`src/rtl/serial_addsub_pkg.sv`:
```
// Shared types and limits for the bit-serial adder/subtractor.
package serial_addsub_pkg;

    typedef enum logic [1:0] {
        IDLE = 2'b00,
        RUN  = 2'b01,
        DONE = 2'b10
    } state_e;

    localparam int MIN_WIDTH = 2;
    localparam int MAX_WIDTH = 64;

endpackage

```
`src/rtl/serial_addsub_full_adder_cell.sv`:
```
// One-bit full adder built from two half-adder stages joined by an OR.
module full_adder_cell (
    input  logic a,
    input  logic b,
    input  logic cin,
    output logic sum,
    output logic cout
);

    logic hs_sum;
    logic hs_carry;
    logic hc_carry;

    assign hs_sum   = a ^ b;
    assign hs_carry = a & b;
    assign sum      = hs_sum ^ cin;
    assign hc_carry = hs_sum & cin;
    assign cout     = hs_carry | hc_carry;

endmodule

```
`src/rtl/serial_addsub.sv`:
```
// Bit-serial add/subtract, LSB first, one full-adder cell plus a carry flop.
// Define SERIAL_ADDSUB_OVF_EN to add the signed-overflow output.
module serial_addsub
    import serial_addsub_pkg::*;
#(
    parameter int WIDTH = 8
) (
    input  logic             clk,
    input  logic             rst_n,
    input  logic             start,
    input  logic             sub,
    input  logic [WIDTH-1:0] a,
    input  logic [WIDTH-1:0] b,
    output logic             busy,
    output logic             done,
    output logic [WIDTH-1:0] sum,
`ifdef SERIAL_ADDSUB_OVF_EN
    output logic             ovf,
`endif
    output logic             carry
);

    localparam int CNT_W = (WIDTH > 1) ? $clog2(WIDTH) : 1;
    localparam logic [CNT_W-1:0] LAST_CNT = CNT_W'(WIDTH - 1);

    state_e           state_q, state_d;
    logic [WIDTH-1:0] a_q, a_d;
    logic [WIDTH-1:0] b_q, b_d;
    logic [WIDTH-1:0] res_q, res_d;
    logic [CNT_W-1:0] cnt_q, cnt_d;
    logic             cy_q, cy_d;
    logic [WIDTH-1:0] sum_q, sum_d;
    logic             carry_q, carry_d;
`ifdef SERIAL_ADDSUB_OVF_EN
    logic             ovf_q, ovf_d;
`endif

    logic fa_sum;
    logic fa_cout;

    full_adder_cell u_fa (
        .a    (a_q[0]),
        .b    (b_q[0]),
        .cin  (cy_q),
        .sum  (fa_sum),
        .cout (fa_cout)
    );

    always_comb begin
        // NOTE: every signal gets a default first so no path leaves it unassigned (no latches).
        state_d = state_q;
        a_d     = a_q;
        b_d     = b_q;
        res_d   = res_q;
        cnt_d   = cnt_q;
        cy_d    = cy_q;
        sum_d   = sum_q;
        carry_d = carry_q;
`ifdef SERIAL_ADDSUB_OVF_EN
        ovf_d   = ovf_q;
`endif
        case (state_q)
            IDLE, DONE: begin
                state_d = IDLE;
                if (start) begin
                    a_d     = a;
                    b_d     = sub ? ~b : b;
                    cy_d    = sub;
                    cnt_d   = '0;
                    res_d   = '0;
                    state_d = RUN;
                end
            end
            RUN: begin
                a_d   = a_q >> 1;
                b_d   = b_q >> 1;
                res_d = {fa_sum, res_q[WIDTH-1:1]};
                cy_d  = fa_cout;
                cnt_d = cnt_q + CNT_W'(1);
                // On the last bit A[0]/B[0] hold the operand MSBs.
                if (cnt_q == LAST_CNT) begin
                    sum_d   = {fa_sum, res_q[WIDTH-1:1]};
                    carry_d = fa_cout;
`ifdef SERIAL_ADDSUB_OVF_EN
                    ovf_d   = (a_q[0] == b_q[0]) && (fa_sum != a_q[0]);
`endif
                    cnt_d   = '0;
                    state_d = DONE;
                end
            end
            default: state_d = IDLE;
        endcase
    end

    // NOTE: sequential state is updated only with non-blocking assignments.
    always_ff @(posedge clk) begin
        if (!rst_n) begin
            state_q <= IDLE;
            a_q     <= '0;
            b_q     <= '0;
            res_q   <= '0;
            cnt_q   <= '0;
            cy_q    <= 1'b0;
            sum_q   <= '0;
            carry_q <= 1'b0;
`ifdef SERIAL_ADDSUB_OVF_EN
            ovf_q   <= 1'b0;
`endif
        end else begin
            state_q <= state_d;
            a_q     <= a_d;
            b_q     <= b_d;
            res_q   <= res_d;
            cnt_q   <= cnt_d;
            cy_q    <= cy_d;
            sum_q   <= sum_d;
            carry_q <= carry_d;
`ifdef SERIAL_ADDSUB_OVF_EN
            ovf_q   <= ovf_d;
`endif
        end
    end

    assign busy  = (state_q == RUN);
    assign done  = (state_q == DONE);
    assign sum   = sum_q;
    assign carry = carry_q;
`ifdef SERIAL_ADDSUB_OVF_EN
    assign ovf   = ovf_q;
`endif

endmodule

```
`config.mk`:
```
export PLATFORM = ihp-sg13g2
export DESIGN_NAME = serial_addsub
export DESIGN_NICKNAME = d
export VERILOG_FILES = /design/src/rtl/serial_addsub_pkg.sv /design/src/rtl/serial_addsub_full_adder_cell.sv /design/src/rtl/serial_addsub.sv
export SDC_FILE = /design/constraint.sdc
export NUM_CORES = 1
export LEC_CHECK = 0
export BUFFER_PORTS_ARGS = -buffer_cell sg13g2_buf_2
export CAP_MARGIN = 25
export CORE_ASPECT_RATIO = 0.6
export CORE_MARGIN = 20
export CORE_UTILIZATION = 30
export DETAILED_ROUTE_END_ITERATION = 8
export GPL_ROUTABILITY_DRIVEN = 0
export GPL_TIMING_DRIVEN = 0
export PLACE_DENSITY = 0.54
export RECOVER_POWER = 25
export SLEW_MARGIN = 30
export SYNTH_ARGS = -nofsm -noshare
export SYNTH_HDL_FRONTEND = slang
export SYNTH_HIERARCHICAL = 1
export SYNTH_SLANG_ARGS = --single-unit
```
`constraint.sdc`:
```
create_clock -name clk -period 0.8 [get_ports clk]
set_input_delay 0.08 -clock clk [delete_from_list [all_inputs] [get_ports clk]]
set_output_delay 0.08 -clock clk [all_outputs]
set_load 0.02 [all_outputs]
```
==> flow_summary.ini, run 1 <==
[setup_path]
worstPathBufferInverterCount = 3
r2r_end = sum[6]
r2r_start = state_q[1]
worstPathRequired_ps = 910
startpoint_type = register
cp_max_fo = 8
crit_type = reg2reg
cp_slowest_cell = dfrbpq_1
reg2reg_depth = 6
worst_ep_arrival_time_ps = 1020
cpLargestDelayFamily = buffers and inverters
startpoint = state_q[1]
cp_slowest_stage_delay_ps = 180
regToRegSetupSlack_ps = -110
crit_chain = nand2b_2 > buf_1 > nor2_2 > buf_8 > buf_16 > mux2_1
worstSetupEndpointType = register

[timing]
period_needed_ps = 907.1
tightest_slew_ps = 259.9
fmax_mhz = 1102
finalClockSkew_ps = 5.696
finalCritPeriodShare = 1.134
finalSetupViolCount = 37
final_hold_viol_count = 0
drv_fanout = 0
maxSlewViolCount = 0
setup_slack_ps = -107.1
rsz0062_at_grt = yes
maxSlewHeadroom = 0.8963

[synthesis]
synth.most_common_cell = dfrbpq_1
synth_compound_area_frac = 0.1287
synth_commonest_cells = dfrbpq_1, a21oi_1, nand3_1
ys.flop_type = dfrbpq_1
netlist_instances = 191
syn_area_um2 = 3449
synth-seq-cells = 38
synth_area_leaders = dfrbpq_1, a21oi_1, nand3_1
synth_top_area_cell = dfrbpq_1
synth-simple-area-share = 0.1763
ys_warn_count = 4
synth_xor_area_frac = 0.04209
synth.area.mux_share = 0.04735
synth.avg_cell_area_um2 = 18.06
yosysUniqueCellTypes = 23
seq_area_frac_synth = 0.5398
synth_top_area_share = 0.5398
synth_comb_area_leader = simple AND/OR/NAND/NOR gates

[floorplanning]
initial_core_util = 0.3143
tap_cells = 0
die_h_um = 123.1
core-area_um2 = 10970
io_pins = 31
fp.dieArea_um2 = 21960
die_w_um = 178.4
row_count = 21

[status]
status = complete, but fails checks
violations = setup timing

[cts]
cts_buffers = 9
h-tree-depth = 3
cts_buffer_depth = 2
clk_latency_ps = 230
cts_tree = built
cts_sinks = 38
holdBufCountCts = 0
root_buffer = buf_4
clk_pin_slew_ps = 40

[grt]
grt_use_total = 0.04745
grt_pass1_wl_mm = 11.48
grt_antenna_before_repair = 0
grt_overflow = 0
grt_max_degree = 9
first_global_vias = 1734

[routing]
avgViaCountPerCell = 5.321
drtAntennaViolNets = 0
drt-wirelength-per-cell_um = 24.87
wl_mm = 7.510
vias = 1607
drtPass1Iterations = 4
drc_errors = 0
drtIter0Drc = 75

[pwr]
ir_worst_vdd_mv = 9.588
powerDensity_nw_per_um2 = 836.7
power_frac_clock = 0.208
p_sw_uw = 714.8
p_leak_uw = 0.4106
combPwrFrac = 0.140
p_int_uw = 3409
seq_power_share = 0.652
total_power_uw = 4125
switching_share = 0.1733

[min_path]
hold_class = in2reg
hp-start = a[2]
hold_end = a_q[2]
hold_path_depth = 3

[layout]
n_antenna_cell = 0
final_layout_size_suffix_gt1_frac = 0.2583
nets = 322
fin_util = 0.4492
area_growth_pct = 42.92

[run]
drv_cap = 0

[place]
dp_hpwl_mm = 5.499
numPortBuffers = 28
-- power groups by stage --
stage	combinational (uW)	sequential, uW	clock [uW]
finish	578	2690	859
floorplan	227	2710	0
CTS	565	2690	886
global placement	319	2720	0
global route	625	2690	955
detailed placement	349	2720	0
-- cell usage in the layout (no fill, tap or decap) --
master    synthesis  layout
nor2_2            0       1
nand2b_1          2       1
nand3_1          27      27
nor2b_1           4       4
nand2_1          11      10
dfrbpq_1         38      34
dfrbpq_2          0       4
or3_1             1       1
a21oi_2           0       1
buf_8             3      13
inv_1             1       3
buf_4             4      12
xnor2_1           2       2
nand2_2           0       1
buf_16            0      10
a21oi_1          29      28
buf_1             2      20
o21ai_1           2       2
nand2b_2          1       2
inv_4             0       1
mux2_1            9       9
xor2_1            8       8
a22oi_1          15      15
buf_2             7      33
tiehi             1      38
nor3_1            1       1
nor2_1            4       3
and2_1           18      18
-- worst max path at each step --
stage	end	slack, ps	cells past startpoint
final	sum[6]	-110	6
after global routing	sum[1]	-160	6
after CTS	busy	-90	5
after detailed placement	a_q[4]	-430	7
after global placement	sum[1]	-120	4
after floorplan	carry	4	4
-- sequential cells by signal, summed over array words and instances (netlist names) --
| register | cells |
|---|---|
| carry | 1 |
| res_q | 7 |
| state_q | 2 |
| cnt_q | 3 |
| b_q | 8 |
| sum | 8 |
| cy_q | 1 |
| a_q | 8 |
-- area by class of cell --
type / count / area [um2]
plain buffers: 15 / 313.9
clock buffers: 9 / 130.6
clock inverters: 2 / 10.89
multi-input cells: 134 / 1379
repair buffers: 64 / 934.4
inverters: 2 / 16.33
flip-flops and latches: 38 / 1869
tie cells: 38 / 275.8
fillers: 669 / 6044
-- cell families (layout without fill, tap and decap cells) --
| family | Yosys count | count (layout) |
|---|---|---|
| xor gates and xnor gates | 10 | 10 |
| DFF | 38 | 38 |
| muxes | 9 | 9 |
| and+or+nand+nor | 69 | 69 |
| buffers and inverters | 18 | 92 |
| other | 1 | 38 |
| AOI/OAI and AO/OA | 46 | 46 |
-- metal layers --
| layer | GRT usage | vias up | routed length [um] |
|---|---|---|---|
| Metal2 | 0.1012 | 699 | 3658 |
| Metal3 | 0.08931 | 25 | 3723 |
| Metal1 | - | 883 | - |
| Metal4 | 0 | 0 | 129 |
| Metal5 | 0 | - | 0 |
-- timing repair --
item,4_1_cts,5_1_grt
pin swaps,34,6
setup buffers,20,3
endpoints found under the setup margin,38,40
gates resized for setup,68,3
-- worst min-delay path, stage by stage --
cell and delay (ps):
buf_2 60, a22oi_1 60, a21oi_1 60
-- per-stage QoR --
stage	setup WS (ps)	TNS, ps	cell area (um2)	hold slack (ps)	instances
floorplan	3.838	0	3718	183.7	228
global placement	-119.5	-2497	3972	262.3	256
detailed placement	-427.3	-11810	4095	277.0	273
CTS	-93.13	-1896	4910	33.28	301
global route	-158.0	-4248	4930	44.07	302
finish	-107.1	-2276	4930	60.93	302
No activity file was read; power rests on OpenSTA's default activity.
==> inputs of run 2 (changes only) <==
Settings changed: MAX_ROUTING_LAYER from default to Metal4, PLACE_DENSITY 0.54 to 0.52.
Clock period 0.8 ns to 1 ns, I/O delays scaled along.
==> run 2 against run 1 <==
  * First-iteration DRC count grew 6.7%
  * Clock skew up 2.1 ps
  * Utilization down 4.1 points
  * The flow now finishes without violations
  * Register-to-register slack better by 150 ps
  * Sequential cell count stayed put
  * Non-clock buffer count down 7
  * Sequential share of layout area rose by 3.8 points
  * Critical path type unchanged
==> flow_summary.ini, run 2 (synthesis results as in run 1) <==
[status]
status = finished clean

[layout]
multi_input_area_um2 = 1370
stdcell_count = 295
final_common_cell = tiehi
nets = 315
nFillCells = 708
area_growth_pct = 30.04
n_antenna_cell = 0
register_area_um2 = 1869
fin_area_um2 = 4485
final_layout_size_suffix_gt1_frac = 0.2068
final_cell_mix = tiehi, dfrbpq_1, buf_1, a21oi_1

[grt]
grt_antenna_before_repair = 0
grt_use_total = 0.06181
grt_pass1_wl_mm = 10.90
grt_overflow = 0
first_global_vias = 1713
grt_max_degree = 9

[routing]
drt-wirelength-per-cell_um = 23.73
drtIter0Drc = 80
vias = 1547
drtAntennaViolNets = 0
drtPass1Iterations = 4
avgViaCountPerCell = 5.244
drc_errors = 0
wl_mm = 7.000

[cts]
clk_pin_slew_ps = 50
clk_latency_ps = 230
h-tree-depth = 3
cts_buffers = 9
cts_tree = built
cts_sinks = 38
root_buffer = buf_4
holdBufCountCts = 0
cts_buffer_depth = 2

[timing]
drv_fanout = 0
finalSetupViolCount = 0
setup_slack_ps = 44.04
maxSlewHeadroom = 0.8986
period_needed_ps = 956.0
fmax_mhz = 1046
final_hold_viol_count = 0
rsz0062_at_grt = yes
maxSlewViolCount = 0
finalCritPeriodShare = 0.9560
tightest_slew_ps = 254.3
finalClockSkew_ps = 7.798

[place]
placed_cells = 273
numPortBuffers = 28
dp_slack_ps = -233.9
placedInstanceArea_um2 = 4095
dp_hpwl_mm = 5.345

[setup_path]
cp_max_fo = 8
worstSetupEndpointType = register
crit_type = reg2reg
worst_ep_arrival_time_ps = 1070
startpoint_type = register
worstPathRequired_ps = 1110

[floorplanning]
die_w_um = 178.4
io_pins = 31
fp.dieArea_um2 = 21960
core-area_um2 = 10970
tap_cells = 0
row_count = 21
initial_core_util = 0.3143
die_h_um = 123.1

[pwr]
ir_worst_vdd_mv = 11.05
total_power_uw = 3182
powerDensity_nw_per_um2 = 709.5
p_leak_uw = 0.4235

[run]
drv_cap = 0

[min_path]
hold_class = in2reg
-- run 2: changes by cell type in the layout (fill, tap and decap cells not counted), sizes merged --
cell,before,now
buf,88,81
-- run 2: layout make-up --
type                    instances  area share
clock inverters                 2    0.002427
plain buffers                  16     0.05461
clock buffers                   9     0.02913
tie cells                      38     0.06149
inverters                       2    0.003641
multi-input cells             134      0.3054
flip-flops and latches         38      0.4167
repair buffers                 56      0.1266
-- run 2: worst max-delay path, stage by stage, from the launching register on --
cell and delay [ps]:
dfrbpq_2 200, nand3_1 110, buf_1 110, nor2_2 70, buf_4 110, buf_8 80, mux2_1 160
-- run 2: worst paths after layout --
path | startpoint | to | slack, ps | depth (start not counted)
setup reg to reg | cnt_q[2] | sum[0] | 40 | 6
hold reg to reg | b_q[5] | b_q[5] | 310 | 2
hold / removal | a[7] | a_q[7] | 50 | 3
setup / recovery | cnt_q[2] | sum[0] | 40 | 6
-- run 2: layer usage --
layer / vias up / wire, um / global-route usage
Metal5: - / 0 / -
Metal4: 0 / 68 / 0
Metal3: 13 / 3531 / 0.08579
Metal2: 667 / 3401 / 0.09330
Metal1: 867 / - / -
-- run 2: timing repair --
| action | in CTS | in global routing |
|---|---|---|
| endpoints found under the setup margin | 32 | 33 |
| resized for setup | 21 | 16 |
| pin swaps | 1 | 7 |
| setup buffers | 6 | 5 |
| hold endpoints to repair | 0 | 0 |
-- run 2: where the power goes --
part	switching, uW	internal [uW]
clock	359	336
sequential	23.5	2130
combinational	172	165
-- run 2: stage by stage --
step / hold slack, ps / setup TNS (ps) / utilization
after global placement: 284.2 / 0 / 0.3619
after CTS: 38.53 / 0 / 0.3980
after detailed placement: 288.1 / -5547 / 0.3732
after global routing: 47.85 / -44.48 / 0.4087
final: 47.48 / 0 / 0.4087
after floorplan: 203.7 / 0 / -
